`src/rtl/run_ctrl_if.sv`:
```
// Handshake, status and data-memory signals shared between run_ctrl and its host/core.
// The slave modport is the controller's view; master is the host/core side.
interface run_ctrl_if #(
    parameter int unsigned CW = 16
) ();
    logic          req;
    logic          core_done;
    logic          core_mem_wr;
    logic [7:0]    core_addr;
    logic [7:0]    core_wdata;
    logic          host_mem_req;
    logic          host_mem_wr;
    logic [7:0]    host_addr;
    logic [7:0]    host_wdata;
    logic          host_gnt;
    logic          mem_wr_en;
    logic [7:0]    mem_addr;
    logic [7:0]    mem_wdata;
    logic          core_rst;
    logic          busy;
    logic          done;
    logic          timeout;
    logic [CW-1:0] cycles;

    modport slave (
        input  req, core_done, core_mem_wr, core_addr, core_wdata,
        input  host_mem_req, host_mem_wr, host_addr, host_wdata,
        output host_gnt, mem_wr_en, mem_addr, mem_wdata,
        output core_rst, busy, done, timeout, cycles
    );

    modport master (
        output req, core_done, core_mem_wr, core_addr, core_wdata,
        output host_mem_req, host_mem_wr, host_addr, host_wdata,
        input  host_gnt, mem_wr_en, mem_addr, mem_wdata,
        input  core_rst, busy, done, timeout, cycles
    );
endinterface

```
`src/rtl/run_ctrl.sv`:
```
// Run controller: sequences core reset/run/done, counts RUN cycles and arbitrates the data memory.
// Optional watchdog enabled by defining RUN_CTRL_TIMEOUT_EN.
module run_ctrl #(
    parameter int unsigned CW      = 16,
    parameter int unsigned RST_CYC = 2,
    parameter int unsigned TMAX    = 16'hFFF0
) (
    input  logic      clk,
    input  logic      reset,
    run_ctrl_if.slave bus
);

    localparam int unsigned HW = 4;
`ifdef RUN_CTRL_TIMEOUT_EN
    localparam bit WD_EN = 1'b1;
`else
    localparam bit WD_EN = 1'b0;
`endif
    localparam logic [CW-1:0] TMAX_C = CW'(TMAX);

    typedef enum logic [1:0] {
        S_IDLE,
        S_HOLD,
        S_RUN,
        S_DONE
    } state_t;

    state_t        state_q, state_d;
    logic [HW-1:0] hold_q, hold_d;
    logic [CW-1:0] cyc_q, cyc_d, cyc_inc;
    logic          to_q, to_d;
    logic          core_rst_q, busy_q, done_q;
    logic          host_win;

    // Next-state, cycle counter and watchdog
    always_comb begin
        state_d = state_q;
        hold_d  = hold_q;
        cyc_d   = cyc_q;
        to_d    = to_q;
        cyc_inc = (cyc_q == {CW{1'b1}}) ? cyc_q : cyc_q + CW'(1);
        unique case (state_q)
            S_IDLE: begin
                if (bus.req) begin
                    state_d = S_HOLD;
                    hold_d  = '0;
                    cyc_d   = '0;
                    to_d    = 1'b0;
                end
            end
            S_HOLD: begin
                if (hold_q == HW'(RST_CYC - 1)) begin
                    state_d = S_RUN;
                end else begin
                    hold_d = hold_q + HW'(1);
                end
            end
            S_RUN: begin
                cyc_d = cyc_inc;
                // core_done wins over a watchdog hit in the same cycle
                if (bus.core_done) begin
                    state_d = S_DONE;
                end else if (WD_EN && (cyc_inc == TMAX_C)) begin
                    state_d = S_DONE;
                    to_d    = 1'b1;
                end
            end
            S_DONE: begin
                if (!bus.req) begin
                    state_d = S_IDLE;
                end
            end
            default: state_d = S_IDLE;
        endcase
    end

    always_ff @(posedge clk or negedge reset) begin
        if (!reset) begin
            state_q    <= S_IDLE;
            hold_q     <= '0;
            cyc_q      <= '0;
            to_q       <= 1'b0;
            core_rst_q <= 1'b1;
            busy_q     <= 1'b0;
            done_q     <= 1'b0;
        end else begin
            state_q    <= state_d;
            hold_q     <= hold_d;
            cyc_q      <= cyc_d;
            to_q       <= to_d;
            core_rst_q <= (state_d != S_RUN);
            busy_q     <= (state_d == S_HOLD) || (state_d == S_RUN);
            done_q     <= (state_d == S_DONE);
        end
    end

    // Host owns memory only while the core is parked; forced off during reset
    assign host_win = reset && bus.host_mem_req && ((state_q == S_IDLE) || (state_q == S_DONE));

    assign bus.host_gnt  = host_win;
    assign bus.mem_wr_en = host_win ? bus.host_mem_wr
                                    : (reset && bus.core_mem_wr && (state_q == S_RUN));
    assign bus.mem_addr  = host_win ? bus.host_addr  : bus.core_addr;
    assign bus.mem_wdata = host_win ? bus.host_wdata : bus.core_wdata;

    assign bus.core_rst = core_rst_q;
    assign bus.busy     = busy_q;
    assign bus.done     = done_q;
    assign bus.timeout  = to_q;
    assign bus.cycles   = cyc_q;

endmodule

```
`src/flat_wrapper.sv`:
```
// flat-port wrapper written by rule: the top's interface ports become plain ports
module run_ctrl_flat 
#(
    parameter int unsigned CW      = 16,
    parameter int unsigned RST_CYC = 2,
    parameter int unsigned TMAX    = 16'hFFF0
)
  (clk, reset, bus_req, bus_core_done, bus_core_mem_wr, bus_core_addr, bus_core_wdata, bus_host_mem_req, bus_host_mem_wr, bus_host_addr, bus_host_wdata, bus_host_gnt, bus_mem_wr_en, bus_mem_addr, bus_mem_wdata, bus_core_rst, bus_busy, bus_done, bus_timeout, bus_cycles);
  run_ctrl_if #(.CW(CW)) bus_i ();
  input  logic clk;
  input  logic reset;
  input wire logic [$bits(bus_i.req)-1:0] bus_req;
  input wire logic [$bits(bus_i.core_done)-1:0] bus_core_done;
  input wire logic [$bits(bus_i.core_mem_wr)-1:0] bus_core_mem_wr;
  input wire logic [$bits(bus_i.core_addr)-1:0] bus_core_addr;
  input wire logic [$bits(bus_i.core_wdata)-1:0] bus_core_wdata;
  input wire logic [$bits(bus_i.host_mem_req)-1:0] bus_host_mem_req;
  input wire logic [$bits(bus_i.host_mem_wr)-1:0] bus_host_mem_wr;
  input wire logic [$bits(bus_i.host_addr)-1:0] bus_host_addr;
  input wire logic [$bits(bus_i.host_wdata)-1:0] bus_host_wdata;
  output wire logic [$bits(bus_i.host_gnt)-1:0] bus_host_gnt;
  output wire logic [$bits(bus_i.mem_wr_en)-1:0] bus_mem_wr_en;
  output wire logic [$bits(bus_i.mem_addr)-1:0] bus_mem_addr;
  output wire logic [$bits(bus_i.mem_wdata)-1:0] bus_mem_wdata;
  output wire logic [$bits(bus_i.core_rst)-1:0] bus_core_rst;
  output wire logic [$bits(bus_i.busy)-1:0] bus_busy;
  output wire logic [$bits(bus_i.done)-1:0] bus_done;
  output wire logic [$bits(bus_i.timeout)-1:0] bus_timeout;
  output wire logic [$bits(bus_i.cycles)-1:0] bus_cycles;
  assign bus_i.req = bus_req;
  assign bus_i.core_done = bus_core_done;
  assign bus_i.core_mem_wr = bus_core_mem_wr;
  assign bus_i.core_addr = bus_core_addr;
  assign bus_i.core_wdata = bus_core_wdata;
  assign bus_i.host_mem_req = bus_host_mem_req;
  assign bus_i.host_mem_wr = bus_host_mem_wr;
  assign bus_i.host_addr = bus_host_addr;
  assign bus_i.host_wdata = bus_host_wdata;
  assign bus_host_gnt = bus_i.host_gnt;
  assign bus_mem_wr_en = bus_i.mem_wr_en;
  assign bus_mem_addr = bus_i.mem_addr;
  assign bus_mem_wdata = bus_i.mem_wdata;
  assign bus_core_rst = bus_i.core_rst;
  assign bus_busy = bus_i.busy;
  assign bus_done = bus_i.done;
  assign bus_timeout = bus_i.timeout;
  assign bus_cycles = bus_i.cycles;
  run_ctrl #(.CW(CW), .RST_CYC(RST_CYC), .TMAX(TMAX)) u_core (.clk(clk), .reset(reset), .bus(bus_i));
endmodule
```
`config.mk`:
```
export PLATFORM = asap7
export DESIGN_NAME = run_ctrl_flat
export DESIGN_NICKNAME = d
export VERILOG_FILES = /design/src/rtl/run_ctrl_if.sv /design/src/rtl/run_ctrl.sv /design/src/flat_wrapper.sv
export SDC_FILE = /design/constraint.sdc
export NUM_CORES = 1
export LEC_CHECK = 0
export BUFFER_PORTS_ARGS = -buffer_cell BUFx2_ASAP7_75t_R
export CAP_MARGIN = 30
export CORE_MARGIN = 1
export CORE_UTILIZATION = 50
export CORNER = TC
export DETAILED_ROUTE_END_ITERATION = 8
export PLACE_DENSITY_LB_ADDON = 0.15
export SETUP_SLACK_MARGIN = 20.0
export SLEW_MARGIN = 0
export SYNTH_ARGS = -nofsm -noshare
export SYNTH_HDL_FRONTEND = slang
export SYNTH_SLANG_ARGS = --single-unit
export TNS_END_PERCENT = 100
```
`constraint.sdc`:
```
# times in ps, capacitances in fF
create_clock -name clk -period 420 [get_ports clk]
set_input_delay 84 -clock clk [delete_from_list [all_inputs] [get_ports clk]]
set_output_delay 84 -clock clk [all_outputs]
set_load 1 [all_outputs]
```
==> results.sh, run 1 <==
export IMPL_cts_root_buffer="BUFx2"
export IMPL_numClockSinks=25
export IMPL_yosysSeqAreaShare=0.3892
export IMPL_timing_worst_setup_path_type="reg -> out"
export IMPL_clkSlewWorstSetupHoldPaths_ps=40
export IMPL_initial_utilization=0.5219
export IMPL_p_per_area_mw_per_mm2=9913
export IMPL_synth_area_um2=24.35
export IMPL_maxSlewHeadroom=0.6036
export IMPL_path_max_fanout=24
export IMPL_cts_tree="built"
export IMPL_drc=0
export IMPL_hold_path_class="in -> async"
export IMPL_mostFrequentLayoutCells="BUFx2 (79), INVx1 (29), DFFASRHQNx1 (25), TIEHIx1 (25)"
export IMPL_worst_pin_slew_ps=126.9
export IMPL_portBuffers=75
export IMPL_dpl_hpwl_um=435.8
export IMPL_ir_worst_vdd_mv=2.665
export IMPL_syn_to_final_growth_pct=32.69
export IMPL_grt_pass1_vias=1946
export IMPL_grt_setup_unrepaired="false"
export IMPL_hold_viol_final=0
export IMPL_synth_ff_type="DFFASRHQNx1"
export IMPL_power_leakage_nw=23.49
export IMPL_drv_cap=0
export IMPL_drtAntennaViolNets=0
export IMPL_async_flop_share=1.000
export IMPL_final_nets=333
export IMPL_wirelength_um=557
export IMPL_path_cells="BUFx3 > NAND2x1 > BUFx3 > AND3x1 > AO21x1 > BUFx2"
export IMPL_dp_cells=337
export IMPL_grt_max_degree=27
export IMPL_status="complete, no violations"
export IMPL_max_stage_delay_ps=72
export IMPL_wl_per_cell_um=1.624
export IMPL_fin_crit_ps=387.7
export IMPL_numCtsBuffers=3
export IMPL_synth_area_leaders="DFFASRHQNx1 (39%), AND3x1 (8.3%), AO21x1 (8.3%)"
export IMPL_core_rowCount=25
export IMPL_final_setup_tns_ps=0
export IMPL_io_pins=77
export IMPL_cp_arrival_ps=304
export IMPL_first_pass_iters=4
export IMPL_fin_area_um2=32.31
export IMPL_dpl_cell_area_um2=31.74
export IMPL_vias=2212
export IMPL_final_common_cell="BUFx2"
export IMPL_cp_required_ps=336
export IMPL_layout_cells_non_filler=343
export IMPL_grt_pass1_wl_um=875
export IMPL_cpMostUsedCell="BUFx3"
export IMPL_drtIter0Drc=70
export IMPL_skew_ps=4.875
export IMPL_htree_num_levels=1
export IMPL_ctsHoldBuffers=0
export IMPL_yosys_area_top_type_share=0.3892
export IMPL_syn_area_per_cell_um2=0.1255
export IMPL_grt_total_usage=0.08374
export IMPL_cp_end_kind="output pin"
export IMPL_syn_instance_count=194
export IMPL_synth_top_area_cell="DFFASRHQNx1"
export IMPL_overflow=0
export IMPL_die_height_um=8.978
export IMPL_core_area_um2=46.66
export IMPL_dieArea_um2=80.60
export IMPL_clk_latency_ps=49
export IMPL_fin_ws_ps=32.27
export IMPL_drv_slew=0
export IMPL_clock_path_buffers=2
export IMPL_place_congestion=0.5354
export IMPL_die_w_um=8.978
export IMPL_fmax_mhz=2579
export IMPL_synth_ff_latch_count=25
export IMPL_finalSetupViolations=0
export IMPL_ys_warn_count=1
export IMPL_drive_gt1_frac=0.3959
export IMPL_antennaDiodeCount=0
export IMPL_vias_per_cell=6.449
export IMPL_start_kind="flop"
export IMPL_fin_crit_sh=0.9232
export IMPL_synth_cell_types=30
export IMPL_cp_slowest_cell="DFFASRHQNx1"
export IMPL_detailedPlace_worstSlack_ps=77.14
[power by group]
part	total [mW]	switching [mW]	internal (mW)
Clock	0.0297	0.0199	0.00976
Sequential	0.0953	0.0184	0.0769
Combinational	0.195	0.106	0.0888
Total	0.320	0.145	0.176
[per-layer routing]
metal  share of wire  track usage  routed length, µm  vias to the layer above
M4              0.18      0.02991                101                       21
M6                 0            0                  0                        0
M1                 -            -                  -                      844
M7                 0            0                  0                        -
M2              0.38       0.2068                212                     1157
M5             0.025      0.02033                 14                        0
M3              0.41       0.1525                230                      190
[sequential cells by signal, indices dropped and copies added, names as in the netlist]
| signal | cells |
|---|---|
| u_core.bus.cycles | 16 |
| u_core.hold_q | 4 |
| u_core.state_q | 2 |
| u_core.bus.busy | 1 |
| u_core.bus.core_rst | 1 |
| u_core.bus.done | 1 |
[kinds of logic (layout without fill, tap and decap cells)]
| family | count (synthesis) | after routing | synth area share |
|---|---|---|---|
| and+or+nand+nor | 63 | 63 | 0.2365 |
| DFF | 25 | 25 | 0.3892 |
| other | 2 | 26 | 0.003593 |
| AOI/OAI and AO/OA | 60 | 60 | 0.2587 |
| xor gates and xnor gates | 2 | 2 | 0.01377 |
| buffers and inverters | 42 | 117 | 0.09820 |
[critical path, delay by kind of cell (launching register included)]
family / cells / cell delay (ps)
and+or+nand+nor: 2 / 61
DFF: 1 / 72
buffers and inverters: 3 / 99
AOI/OAI and AO/OA: 1 / 17
[cells in the mapped netlist (4+ instances only)]
| cell | instances |
|---|---|
| NAND2x1 | 8 |
| OAI21x1 | 9 |
| DFFASRHQNx1 | 25 |
| BUFx2 | 8 |
| NOR2x1 | 4 |
| OR4x1 | 6 |
| OR3x1 | 9 |
| AO32x1 | 4 |
| INVx1 | 30 |
| AOI21x1 | 4 |
| AND3x1 | 23 |
| AO21x1 | 23 |
| OA21x2 | 14 |
[repair_timing]
| item | CTS | global route |
|---|---|---|
| gates resized for setup | 1 | 2 |
| pin swaps | 0 | 0 |
| endpoints found under the setup margin | 1 | 16 |
| endpoints found under the hold margin | 0 | 0 |
| setup buffers | 0 | 2 |
| gates cloned | 0 | 0 |
[area by class of cell]
cell class	instances	area, µm²
clock buffer	4	0.2916
inverter	31	1.385
fill	283	14.35
timing repair buffer	82	6.109
tie	26	1.137
sequential	25	9.477
multi-input combinational	125	12.45
tap	50	1.458
[final timing paths]
check / startpoint / to / slack [ps] / cells after the start
worst min register to register: u_core.bus.cycles[10] / u_core.bus.cycles[10] / 62 / 1
min in group clk: u_core.bus.cycles[10] / u_core.bus.cycles[10] / 62 / 1
worst max register to register: u_core.bus.cycles[0] / u_core.bus.cycles[6] / 84 / 5
worst max-delay path: u_core.state_q[0] / bus_mem_addr[4] / 32 / 6
max in group asynchronous: reset / u_core.bus.core_rst / 316 / 2
worst min-delay path: reset / u_core.bus.cycles[8] / 56 / 2
[through the flow]
| stage | hold WS, ps | util | total power [mW] |
|---|---|---|---|
| 2_1_floorplan | 57.33 | - | 0.2518 |
| 3_3_place_gp | 63.92 | 0.6803 | 0.2850 |
| 3_5_place_dp | 64.24 | 0.6803 | 0.2862 |
| 4_1_cts | 55.44 | 0.6878 | 0.3160 |
| 5_1_grt | 53.81 | 0.6925 | 0.3341 |
| 6_report | 55.67 | 0.6925 | 0.3203 |
No activity file was read; power rests on OpenSTA's default activity.
==> run 2, diff against run 1 <==
--- a/config.mk
+++ b/config.mk
@@ -11,7 +11,7 @@
 export CORE_UTILIZATION = 50
 export CORNER = TC
 export DETAILED_ROUTE_END_ITERATION = 8
-export PLACE_DENSITY_LB_ADDON = 0.15
+export PLACE_DENSITY = 0.81
 export SETUP_SLACK_MARGIN = 20.0
 export SLEW_MARGIN = 0
 export SYNTH_ARGS = -nofsm -noshare
==> constraint.sdc (replaced) <==
# times in ps, capacitances in fF
create_clock -name clk -period 385 [get_ports clk]
set_input_delay 77 -clock clk [delete_from_list [all_inputs] [get_ports clk]]
set_output_delay 77 -clock clk [all_outputs]
set_load 1 [all_outputs]
==> run 2 against run 1 <==
Effect of this change:
- register-to-register slack lost 31 ps
- clock skew up 1.2 ps
- worst hold slack got worse by 9.8 ps
- final area up 3.0%
- total power is 15% higher
- worst setup slack worse by 5.3 ps
- sequential share of layout area is 0.85 points lower
- largest power group unchanged
==> results.sh, run 2 (synthesis gave the netlist of run 1 again) <==
export IMPL_drive_gt1_frac=0.4161
export IMPL_cts_tree="built"
export IMPL_grt_pass1_vias=2144
export IMPL_clk_latency_ps=50
export IMPL_core_area_um2=46.66
export IMPL_antennaDiodeCount=0
export IMPL_drtIter0Drc=33
export IMPL_hold_path_class="in -> async"
export IMPL_m3_usage=0.1949
export IMPL_status="complete, no violations"
export IMPL_hold_viol_final=0
export IMPL_first_pass_iters=2
export IMPL_cts_root_buffer="BUFx2"
export IMPL_p_per_area_mw_per_mm2=11100
export IMPL_drtAntennaViolNets=0
export IMPL_layout_cells_non_filler=348
export IMPL_final_common_cell="BUFx2"
export IMPL_final_nets=338
export IMPL_power_leakage_nw=25.07
export IMPL_overflow=0
export IMPL_reg2reg_from="u_core.bus.cycles[3]"
export IMPL_r2r_end="u_core.bus.cycles[10]"
export IMPL_worst_pin_slew_ps=130.0
export IMPL_final_setup_tns_ps=0
export IMPL_skew_ps=6.118
export IMPL_ctsHoldBuffers=0
export IMPL_fmax_mhz=2793
export IMPL_start_kind="flop"
export IMPL_m4_usage=0.02781
export IMPL_portBuffers=75
export IMPL_ir_worst_vdd_mv=2.519
export IMPL_numCtsBuffers=3
export IMPL_cp_slowest_cell="DFFASRHQNx1"
export IMPL_grt_total_usage=0.08936
export IMPL_cp_arrival_ps=281
export IMPL_cp_required_ps=308
export IMPL_fin_crit_sh=0.9301
export IMPL_max_stage_delay_ps=73
export IMPL_fin_area_um2=33.27
export IMPL_grt_setup_unrepaired="true"
export IMPL_dpl_hpwl_um=458.9
export IMPL_die_w_um=8.978
export IMPL_syn_to_final_growth_pct=36.64
export IMPL_numClockSinks=25
export IMPL_wirelength_um=598
export IMPL_grt_use_m2=0.1618
export IMPL_timing_worst_setup_path_type="reg -> out"
export IMPL_crit_start="u_core.state_q[0]"
export IMPL_die_height_um=8.978
export IMPL_fin_crit_ps=358.1
export IMPL_vias_per_cell=6.606
export IMPL_fin_util=0.7131
export IMPL_dp_cells=338
export IMPL_maxSlewHeadroom=0.5938
export IMPL_io_pins=77
export IMPL_grt_pass1_wl_um=909
export IMPL_drv_cap=0
export IMPL_mostFrequentLayoutCells="BUFx2 (77), INVx1 (29), DFFASRHQNx1 (25), TIEHIx1 (25), AO21x1 (23)"
export IMPL_grt_max_degree=27
export IMPL_dpl_cell_area_um2=31.83
export IMPL_r2r_slack_ps=53
export IMPL_clock_path_buffers=2
export IMPL_place_congestion=0.5492
export IMPL_reg2regPathDepth=5
export IMPL_htree_num_levels=1
export IMPL_drv_slew=0
export IMPL_drc=0
export IMPL_clkSlewWorstSetupHoldPaths_ps=42
export IMPL_finalSetupViolations=0
export IMPL_grt_busiest_layer="M3"
export IMPL_wl_per_cell_um=1.718
export IMPL_vias=2299
export IMPL_path_cells="INVx2 > NAND2x2 > AND3x4 > BUFx4f > AND3x1 > AO21x1 > BUFx2"
export IMPL_largest_register_ffs=16
export IMPL_initial_utilization=0.5219
export IMPL_cp_end_kind="output pin"
export IMPL_path_max_fanout=8
export IMPL_core_rowCount=25
export IMPL_dieArea_um2=80.60
[run 2: how the worst max path moves through the flow]
| stage | slack (ps) | endpoint |
|---|---|---|
| 2_1_floorplan | 51 | bus_mem_addr[0] |
| 3_3_place_gp | 52 | bus_mem_wr_en |
| 3_5_place_dp | 46 | bus_mem_wr_en |
| 4_1_cts | 21 | bus_mem_wdata[2] |
| 5_1_grt | 18 | bus_mem_addr[5] |
| 6_report | 27 | bus_mem_addr[0] |
[run 2: report_power, final]
| part | leakage, nW | switching (mW) | internal (mW) |
|---|---|---|---|
| logic | 21.0 | 0.126 | 0.109 |
| registers | 3.84 | 0.0179 | 0.0839 |
| clock network | 0.273 | 0.0221 | 0.0106 |
[run 2: per-layer routing]
metal	vias to the layer above	wire [µm]
M1	855	-
M2	1154	160
M3	217	298
M4	73	74
M5	0	65
M6	0	0
M7	-	0
[run 2: final cells by class]
class	count	area, µm²
fillers	274	13.38
repair buffers	87	6.780
tie cells	26	1.137
well taps	50	1.458
inverters	31	1.385
clock buffers	4	0.2916
multi-input cells	125	12.74
flip-flops and latches	25	9.477
[run 2: per-stage QoR]
step           total power [mW]  hold slack, ps  setup slack [ps]
2_1_floorplan            0.2747           50.33             51.31
3_3_place_gp             0.3135           66.71             51.74
3_5_place_dp             0.3155           68.76             46.46
4_1_cts                  0.3576           47.69             20.94
5_1_grt                  0.3819           47.17             18.02
6_report                 0.3692           45.88             26.93
[run 2: critical path, delay by kind of cell (launching register included)]
kind / cells / cell delay (ps)
flops: 1 / 73
simple gates: 3 / 77
compound gates: 1 / 16
buf+inv: 3 / 64
[run 2: what timing repair did]
| action | 4_1_cts | 5_1_grt |
|---|---|---|
| pin swaps | 1 | 1 |
| setup buffers | 4 | 1 |
| gates resized for setup | 8 | 9 |
| cloned | 0 | 1 |
| endpoints found under the setup margin | 18 | 16 |
==> run 3, diff against run 2 <==
--- a/config.mk
+++ b/config.mk
@@ -11,7 +11,7 @@
 export CORE_UTILIZATION = 50
 export CORNER = TC
 export DETAILED_ROUTE_END_ITERATION = 8
-export PLACE_DENSITY = 0.81
+export PLACE_DENSITY = 0.86
 export SETUP_SLACK_MARGIN = 20.0
 export SLEW_MARGIN = 0
 export SYNTH_ARGS = -nofsm -noshare
==> run 3 against run 2 <==
Effect of this change:
- first-iteration DRC count increased by 52%
- register-to-register slack got worse by 2 ps
- worst hold slack improved by 0.63 ps
- core utilization increased by 0.31 points
- clock skew decreased by 1.2 ps
- total power increased by 1.3%
- largest power group unchanged
==> results.sh, run 3 (synthesis gave the netlist of run 1 again) <==
export IMPL_wl_per_cell_um=1.720
export IMPL_finalSetupViolations=0
export IMPL_first_pass_iters=4
export IMPL_drtIter0Drc=50
export IMPL_path_max_fanout=12
export IMPL_grt_setup_unrepaired="true"
export IMPL_status="complete, no violations"
export IMPL_hold_viol_final=0
export IMPL_critPathBufInv=3
export IMPL_detailedPlace_worstSlack_ps=48.44
export IMPL_dp_cells=338
export IMPL_r2r_slack_ps=51
export IMPL_final_setup_tns_ps=0
export IMPL_cp_slowest_cell="DFFASRHQNx1"
export IMPL_timing_worst_setup_path_type="reg -> out"
export IMPL_core_area_um2=46.66
export IMPL_dieArea_um2=80.60
export IMPL_ctsHoldBuffers=0
export IMPL_die_w_um=8.978
export IMPL_drv_cap=0
export IMPL_numClockSinks=25
export IMPL_reg2reg_from="u_core.bus.cycles[3]"
export IMPL_htree_num_levels=1
export IMPL_cp_arrival_ps=282
export IMPL_fin_area_um2=33.42
export IMPL_dpl_cell_area_um2=31.83
export IMPL_largest_register_ffs=16
export IMPL_final_common_cell="BUFx2"
export IMPL_die_height_um=8.978
export IMPL_path_cells="BUFx3 > NAND2x2 > BUFx4f > AND3x1 > AO21x1 > BUFx2"
export IMPL_r2r_end="u_core.bus.cycles[10]"
export IMPL_cts_root_buffer="BUFx2"
export IMPL_mostFrequentLayoutCells="BUFx2 (79), INVx1 (29), DFFASRHQNx1 (25), TIEHIx1 (25), AO21x1 (23)"
export IMPL_grt_pass1_wl_um=942
export IMPL_syn_to_final_growth_pct=37.24
export IMPL_fin_ws_ps=25.62
export IMPL_final_fill_count=270
export IMPL_drtAntennaViolNets=0
export IMPL_antennaDiodeCount=0
export IMPL_vias_per_cell=6.511
export IMPL_fin_util=0.7163
export IMPL_maxSlewHeadroom=0.5977
export IMPL_cp_required_ps=308
export IMPL_grt_total_usage=0.09117
export IMPL_p_per_area_mw_per_mm2=11190
export IMPL_wirelength_um=602
export IMPL_drive_gt1_frac=0.4200
export IMPL_skew_ps=4.966
export IMPL_whs_ps=46.51
export IMPL_fmax_mhz=2783
export IMPL_final_nets=340
export IMPL_place_congestion=0.5853
export IMPL_ir_worst_vdd_mv=2.516
export IMPL_vias=2279
export IMPL_worst_pin_slew_ps=128.7
export IMPL_clock_path_buffers=2
export IMPL_numCtsBuffers=3
export IMPL_overflow=0
export IMPL_fin_crit_sh=0.9335
export IMPL_io_pins=77
export IMPL_start_kind="flop"
export IMPL_grt_max_degree=27
export IMPL_finalPower_mw=0.3740
export IMPL_power_leakage_nw=25.26
export IMPL_core_rowCount=25
export IMPL_cp_end_kind="output pin"
export IMPL_drc=0
export IMPL_layout_cells_non_filler=350
export IMPL_clkSlewWorstSetupHoldPaths_ps=42
export IMPL_max_stage_delay_ps=72
export IMPL_crit_family="buffers and inverters"
export IMPL_cts_tree="built"
export IMPL_drv_slew=0
export IMPL_reg2regPathDepth=5
export IMPL_grt_pass1_vias=2176
export IMPL_portBuffers=75
export IMPL_fin_crit_ps=359.4
export IMPL_hold_path_class="in -> async"
export IMPL_initial_utilization=0.5219
export IMPL_dpl_hpwl_um=469.6
export IMPL_clk_latency_ps=50
run 3: worst max-delay path by stage:
stage / slack (ps) / cells past startpoint / to / startpoint
floorplan: 51 / 6 / bus_mem_addr[0] / u_core.state_q[0]
global placement: 52 / 7 / bus_mem_wr_en / u_core.state_q[0]
detailed placement: 48 / 7 / bus_mem_wr_en / u_core.state_q[0]
CTS: 21 / 6 / bus_mem_wdata[2] / u_core.state_q[0]
global route: 19 / 6 / bus_mem_wdata[6] / u_core.state_q[0]
finish: 26 / 6 / bus_mem_addr[7] / u_core.state_q[0]
run 3: what timing repair did:
item	4_1_cts	5_1_grt
cloned	0	2
setup endpoints to repair	18	16
gates resized for setup	8	8
setup buffers	4	2
pin swaps	1	2
run 3: metal layers:
metal | wire (µm) | vias up | track usage | part of all wire
M7 | 0 | - | 0 | 0
M6 | 0 | 0 | 0 | 0
M4 | 60 | 74 | 0.02886 | 0.10
M3 | 301 | 176 | 0.1949 | 0.50
M2 | 182 | 1171 | 0.1766 | 0.30
M1 | - | 858 | - | -
M5 | 56 | 0 | 0.04231 | 0.093
run 3: cell type report:
cell class	instances	area [µm²]	area share
Tap cell	50	1.458	0.04363
Timing Repair Buffer	89	6.926	0.2072
Inverter	31	1.385	0.04145
Sequential cell	25	9.477	0.2836
Tie cell	26	1.137	0.03403
Clock buffer	4	0.2916	0.008726
Multi-Input combinational cell	125	12.74	0.3813
run 3: report_power, final:
group / internal [mW] / total (mW) / switching, mW
logic: 0.112 / 0.239 / 0.127
registers: 0.0839 / 0.102 / 0.0177
clock network: 0.0107 / 0.0333 / 0.0226
